==> config.mk <==
export PLATFORM = asap7
export DESIGN_NAME = mem_access_unit
export DESIGN_NICKNAME = d
export VERILOG_FILES = /design/src/rtl/mem_pkg.sv /design/src/rtl/mem_align.sv /design/src/rtl/mem_access_unit.sv
export SDC_FILE = /design/constraint.sdc
export NUM_CORES = 1
export LEC_CHECK = 0
export BUFFER_PORTS_ARGS = -buffer_cell BUFx2_ASAP7_75t_R
export CORE_UTILIZATION = 53
export CORNER = BC
export DETAILED_ROUTE_END_ITERATION = 6
export PLACE_DENSITY = 0.86
export SETUP_SLACK_MARGIN = 2.0
export SLEW_MARGIN = 20
export SYNTH_ARGS = -nofsm -noshare
export SYNTH_HDL_FRONTEND = slang
export SYNTH_SLANG_ARGS = --single-unit
==> constraint.sdc <==
# times in ps, capacitances in fF
create_clock -name clk -period 280 [get_ports clk]
set_input_delay 28 -clock clk [delete_from_list [all_inputs] [get_ports clk]]
set_output_delay 28 -clock clk [all_outputs]
set_load 3 [all_outputs]
==> src/rtl/mem_pkg.sv <==
// Shared definitions for the MEM-stage access engine: funct3 width codes, FSM states, bus geometry.
package mem_pkg;

  localparam int XLEN   = 64;
  localparam int NBYTES = XLEN / 8;

  localparam logic [2:0] MW_B  = 3'b000;
  localparam logic [2:0] MW_H  = 3'b001;
  localparam logic [2:0] MW_W  = 3'b010;
  localparam logic [2:0] MW_D  = 3'b011;
  localparam logic [2:0] MW_BU = 3'b100;
  localparam logic [2:0] MW_HU = 3'b101;
  localparam logic [2:0] MW_WU = 3'b110;

  typedef enum logic [1:0] {
    IDLE = 2'd0,
    REQ  = 2'd1,
    RESP = 2'd2,
    DONE = 2'd3
  } state_t;

endpackage

==> src/rtl/mem_align.sv <==
// Combinational lane logic: misalignment check, store mask/data placement, load extract and extend.
module mem_align
  import mem_pkg::*;
(
  input  logic [2:0]  width,
  input  logic [63:0] addr,
  input  logic [63:0] rs2,
  output logic        misaligned,
  output logic [7:0]  wmask,
  output logic [63:0] wdata,
  input  logic [2:0]  ld_width,
  input  logic [2:0]  ld_off,
  input  logic [63:0] rdata,
  output logic [63:0] ld_ext
);

  logic [2:0]  off;
  logic [63:0] x;

  assign off = addr[2:0];

  always_comb begin
    misaligned = 1'b0;
    wmask      = 8'h00;
    case (width)
      MW_B, MW_BU: begin
        misaligned = 1'b0;
        wmask      = 8'h01 << off;
      end
      MW_H, MW_HU: begin
        misaligned = addr[0];
        wmask      = 8'h03 << off;
      end
      MW_W, MW_WU: begin
        misaligned = |addr[1:0];
        wmask      = 8'h0F << off;
      end
      default: begin
        // Width 111 is not a legal funct3 here; it behaves as a doubleword.
        misaligned = |addr[2:0];
        wmask      = 8'hFF;
      end
    endcase
  end

  assign wdata = rs2 << {off, 3'b000};
  assign x     = rdata >> {ld_off, 3'b000};

  always_comb begin
    ld_ext = x;
    case (ld_width)
      MW_B:    ld_ext = {{56{x[7]}}, x[7:0]};
      MW_H:    ld_ext = {{48{x[15]}}, x[15:0]};
      MW_W:    ld_ext = {{32{x[31]}}, x[31:0]};
      MW_BU:   ld_ext = {56'd0, x[7:0]};
      MW_HU:   ld_ext = {48'd0, x[15:0]};
      MW_WU:   ld_ext = {32'd0, x[31:0]};
      default: ld_ext = x;
    endcase
  end

endmodule

==> src/rtl/mem_access_unit.sv <==
// MEM-stage data-memory engine: one aligned 64-bit bus transaction per load/store, stalling the pipe until done.
module mem_access_unit #(
  parameter int XLEN   = mem_pkg::XLEN,
  parameter int NBYTES = mem_pkg::NBYTES
) (
  input  logic              clk,
  input  logic              rst,
  input  logic              valid_mem,
  input  logic              kill_mem,
  input  logic              flush,
  input  logic              pipe_stall,
  input  logic              is_load_mem,
  input  logic              we_mem_mem,
  input  logic [2:0]        memdata_width_mem,
  input  logic [XLEN-1:0]   alu_res_mem,
  input  logic [XLEN-1:0]   rs2_data_mem,
  output logic              req_valid,
  input  logic              req_ready,
  output logic              req_we,
  output logic [XLEN-1:0]   req_addr,
  output logic [XLEN-1:0]   req_wdata,
  output logic [NBYTES-1:0] req_wmask,
  input  logic              resp_valid,
  input  logic [XLEN-1:0]   resp_rdata,
  output logic              mem_stall,
  output logic [XLEN-1:0]   load_data,
  output logic              misalign_exc,
  output logic              misalign_store,
  output logic [XLEN-1:0]   bad_addr,
  output logic [1:0]        fsm_state
);

  import mem_pkg::*;

  // Bus handshake: a request is transferred on a cycle where req_valid and req_ready are both high;
  // once raised, req_valid and the request fields stay constant until that cycle. Exactly one
  // resp_valid pulse follows each transferred request, in order.

  state_t            state;
  logic              discard;
  logic [2:0]        ld_width;
  logic [2:0]        ld_off;
  logic              misaligned;
  logic [NBYTES-1:0] st_wmask;
  logic [XLEN-1:0]   st_wdata;
  logic [XLEN-1:0]   ld_ext;
  logic              access_ok;
  logic              start;

  mem_align u_align (
    .width      (memdata_width_mem),
    .addr       (alu_res_mem),
    .rs2        (rs2_data_mem),
    .misaligned (misaligned),
    .wmask      (st_wmask),
    .wdata      (st_wdata),
    .ld_width   (ld_width),
    .ld_off     (ld_off),
    .rdata      (resp_rdata),
    .ld_ext     (ld_ext)
  );

  assign access_ok      = valid_mem & (is_load_mem | we_mem_mem) & ~kill_mem & ~flush;
  assign start          = access_ok & ~misaligned;
  assign misalign_exc   = (state == IDLE) & access_ok & misaligned;
  assign misalign_store = ~is_load_mem;
  assign bad_addr       = alu_res_mem;
  assign mem_stall      = ((state == IDLE) & start) | (state == REQ) | (state == RESP);
  assign fsm_state      = state;

  always_ff @(posedge clk) begin
    if (rst) begin
      state     <= IDLE;
      req_valid <= 1'b0;
      req_we    <= 1'b0;
      req_addr  <= '0;
      req_wdata <= '0;
      req_wmask <= '0;
      load_data <= '0;
      discard   <= 1'b0;
      ld_width  <= MW_D;
      ld_off    <= 3'd0;
    end else begin
      case (state)
        IDLE: begin
          discard <= 1'b0;
          if (start) begin
            state     <= REQ;
            req_valid <= 1'b1;
            req_we    <= ~is_load_mem;
            req_addr  <= {alu_res_mem[XLEN-1:3], 3'b000};
            req_wdata <= is_load_mem ? '0 : st_wdata;
            req_wmask <= is_load_mem ? '0 : st_wmask;
            ld_width  <= memdata_width_mem;
            ld_off    <= alu_res_mem[2:0];
          end
        end
        REQ: begin
          // A flush cannot withdraw a visible request; remember to drop its result instead.
          if (flush) discard <= 1'b1;
          if (req_ready) begin
            req_valid <= 1'b0;
            state     <= RESP;
          end
        end
        RESP: begin
          if (resp_valid) begin
            if (discard || flush) begin
              state <= IDLE;
            end else begin
              if (!req_we) load_data <= ld_ext;
              state <= DONE;
            end
          end else if (flush) begin
            discard <= 1'b1;
          end
        end
        DONE: begin
          if (flush || !pipe_stall) state <= IDLE;
        end
        default: state <= IDLE;
      endcase
    end
  end

endmodule

==> results list <==
* Full die area: 451.1 µm²
- The most numerous cell type found on the critical path is BUFx3.
- For this run, the number of Yosys warnings is 1.
- Buffer type at the clock tree root: BUFx4
* Clock Power Share: 0.338
- The finished cells cover 237.6 µm².
- The share of total power dissipated in combinational logic is 0.236.
- TritonCTS built the clock tree.
* Total CTS buffers: 26
- Number of antenna cells inserted: 0
* Critical path capture point type: flop
* Final Net Count: 2,363
- The first global-routing pass estimated 8577 µm of wire.
- DPL Wire Length: about 4300 µm
* Via density per instance: 7.681
- Post-CTS repair changed the size of 0 cells.
- The detailed router put a total of 1807 µm of wire on M2.
- Req. time, crit path: 350 ps
- Tightest slew margin relative to the limit: 0.5998
* Internal Power: 1.975 mW
- The slowest stage of the critical path is the DFFHQNx2 cell.
- Number of rows created at floorplan: 70
- Startpoint type of the worst setup path: flop
- In this design, the stage delay of the slowest critical-path cell is 44 ps.
* Series of cell instances along the critical path: BUFx3 > NAND2x1 > OA21x2 > OR5x1 > AND4x2 > BUFx3 > AOI221x1 > BUFx2
- Core area: 362.3 µm²
- 476 I/O pins were placed.
- Clock skew on the completed layout was measured at 5.680 ps.
- Number of sinks handled by clock tree synthesis: 208
- OpenSTA, run right after detailed placement, puts the worst setup slack at ~32 ps.
* Actual slew at the worst max-slew pin: 128.1 ps
- For this run, the register share of the synthesized area comes to 0.3092.
- Shortest period the worst path allows: 277.6 ps
- Maximum vdd ir drop: about 4300 µV
* Ratio of final minimum period to clock period: 0.9914
- In the synthesized netlist, the number of instances is 1,709.
- Maximum buffer depth of the clock tree: 3
* Detailed-routed wire length on M3: 2780 µm
* Most used cells in the layout excluding fill and tap cells: BUFx2 (596), INVx1 (269), DFFHQNx1 (207)
- Average wire per standard cell: roughly 2.5 µm
* Routability-driven placement congestion ratio: a little over 0.6
- Entering global routing, the biggest net connects 75 pins.
* Max H-tree Level: 1
- Layout cell share with drive strength beyond 1: 0.5138
* Number of storage elements in the synthesis netlist: about 210
- The critical path in this run is classified as flop to flop.
- Endpoints failing setup: 0
- In the global route stage, overall resource usage came out at 0.1463.
- GRT overflow: 0
* Max-capacitance violation count: 0
- Overall power consumption after layout is estimated at around 2.7 mW.
* Timing-limited maximum frequency: 3602 MHz
* Total wirelength of the detailed-routed design: 5724 µm
- Distinct cell type count after synthesis: 37
- Total net switching power: 748.8 µW
- The worst hold path belongs to the class input pin to flop.
* Critical path fanouts, max: 23
- Hold is met by 3.404 ps.
* Critical path data arrival time: approximately 350 ps
* Clock network latency to the later pin of the worst-skew pair: 73 ps
- After synthesis the cells add up to around 200 µm².
- Starting density of the core: 0.5415
- Horiz. Die Dim: 21.24 µm
- Run status: finished, final reports clean
- Summed over all cells, the static leakage comes to between 150 and 200 nW.
- Total number of vias: 17,730
- Setup repair after global routing missed its margin: false
- Of the total power, the share spent switching nets is 0.2749.
* Setup WS post-layout: 2.413 ps
- A synthesized cell averages 0.1148 µm².
- Most common library cell in the layout ignoring fill and taps: BUFx2
- Measured along the y axis, the die boundary spans 21.24 µm.
- Once detail routing completed, the nets flagged for antenna violations numbered 0.
- DR WL M4: 866 µm
- Remaining DRCs: 0
* Post-Route Setup TNS: 0 ps
* Number of hold-slack violations in the final timing report: 0
- Drt initial violations: around 520
- Dividing total power by cell area gives a power density of 11,470 nW/µm².
* Synth-to-Final Area Change: 21.09%
- The layout has ~1,700 filler cells.
* Power share of the sequential group: 0.426
- The number of global-route vias before repair was between 15,000 and 20,000.
* Number of port buffers: 472
- Router iterations before antenna repair: 4
- The count of pins over their slew limit came to 0.
* Register clock-pin slew on the reported worst setup and hold paths: 12 ps
- Post-place instance area: ~220 µm²
[kinds of logic (layout without fill, tap and decap cells)]
| group | after synthesis | in the layout | share of synthesized area |
|---|---|---|---|
| DFF | 208 | 208 | 0.3092 |
| buffers and inverters | 487 | 944 | 0.1443 |
| other | 1 | 3 | 0.0002229 |
| and+or+nand+nor | 470 | 470 | 0.2116 |
| AOI/OAI and AO/OA | 543 | 543 | 0.3347 |
[registers in the layout, indices dropped and copies added, names as in the netlist]
register	count
req_wmask	8
ld_width	3
fsm_state	2
req_valid	1
load_data	64
req_wdata	64
ld_off	3
req_addr	61
discard	1
req_we	1
[critical path: cells and delay by family (launching register included)]
kind | cells | cell delay [ps]
AO/OA/AOI/OAI | 2 | 49
buffers and inverters | 3 | 80
flip-flops | 1 | 44
AND/OR/NAND/NOR | 3 | 81
[what timing repair did]
item	CTS	global route
setup buffers	0	0
setup endpoints to repair	0	0
hold endpoints to repair	144	1
hold buffers	119	1
[cell type report]
| class | instances | area (µm²) | share of cell area |
|---|---|---|---|
| multi-input combinational | 1013 | 107.5 | 0.4523 |
| sequential | 208 | 60.67 | 0.2554 |
| timing repair buffer | 632 | 47.31 | 0.1992 |
| inverter | 274 | 12.07 | 0.05082 |
| clock buffer | 37 | 5.774 | 0.02430 |
| tap | 140 | 4.082 | 0.01718 |
| tie | 3 | 0.1312 | 0.0005523 |
| clock inverter | 1 | 0.07290 | 0.0003069 |
[worst paths after layout]
path	from	to	slack (ps)	cells after the start
setup / recovery	ld_off[0]	load_data[61]	2	8
hold / removal	resp_rdata[50]	load_data[26]	3	5
setup reg to reg	ld_off[0]	load_data[61]	2	8
hold reg to reg	req_wdata[58]	req_wdata[58]	42	1
[power groups by stage]
stage / clock [mW] / sequential, mW / combinational, mW
2_1_floorplan: 0 / 1.19 / 0.447
4_1_cts: 0.925 / 1.16 / 0.634
6_report: 0.921 / 1.16 / 0.642
5_1_grt: 0.964 / 1.16 / 0.662
3_5_place_dp: 0 / 1.20 / 0.595
3_3_place_gp: 0 / 1.20 / 0.591
[metrics by stage]
stage            util  std cells
4_1_cts        0.6555       2307
2_1_floorplan       -       1711
3_5_place_dp   0.6154       2150
5_1_grt        0.6557       2308
6_report       0.6557       2308
3_3_place_gp   0.6154       2150
[metal layers]
metal	share of wire	vias to the layer above	GRT usage
M3	0.49	1610	0.3028
M7	0	-	0
M1	-	6562	-
M6	0	0	0
M5	0.047	0	0.04045
M4	0.15	317	0.05474
M2	0.32	9239	0.3135
[cells in the mapped netlist, drive strengths merged]
cell type / count / area share
OAI21: 18 / 0.011
OA21: 73 / 0.038
AO221: 16 / 0.012
AND3: 20 / 0.0089
AO21: 127 / 0.057
AND2: 101 / 0.046
AOI22: 15 / 0.011
AND5: 1 / 0.00059
OR5: 2 / 0.0012
AO32: 3 / 0.0018
OA211: 167 / 0.099
OAI22: 8 / 0.0059
AOI211: 8 / 0.0071
NOR2: 33 / 0.015
BUF: 213 / 0.083
OR3: 57 / 0.025
INV: 274 / 0.061
AND4: 2 / 0.0011
DFFHQN: 208 / 0.31
AO211: 1 / 0.0012
AOI21: 32 / 0.019
AOI221: 57 / 0.059
TIELO: 1 / 0.00022
NAND3: 2 / 0.0016
NAND2: 169 / 0.075
OA33: 8 / 0.0059
OR2: 83 / 0.037
AO22: 9 / 0.0060
AO33: 1 / 0.00074
Note: power is estimated with default switching activity, not from simulation.
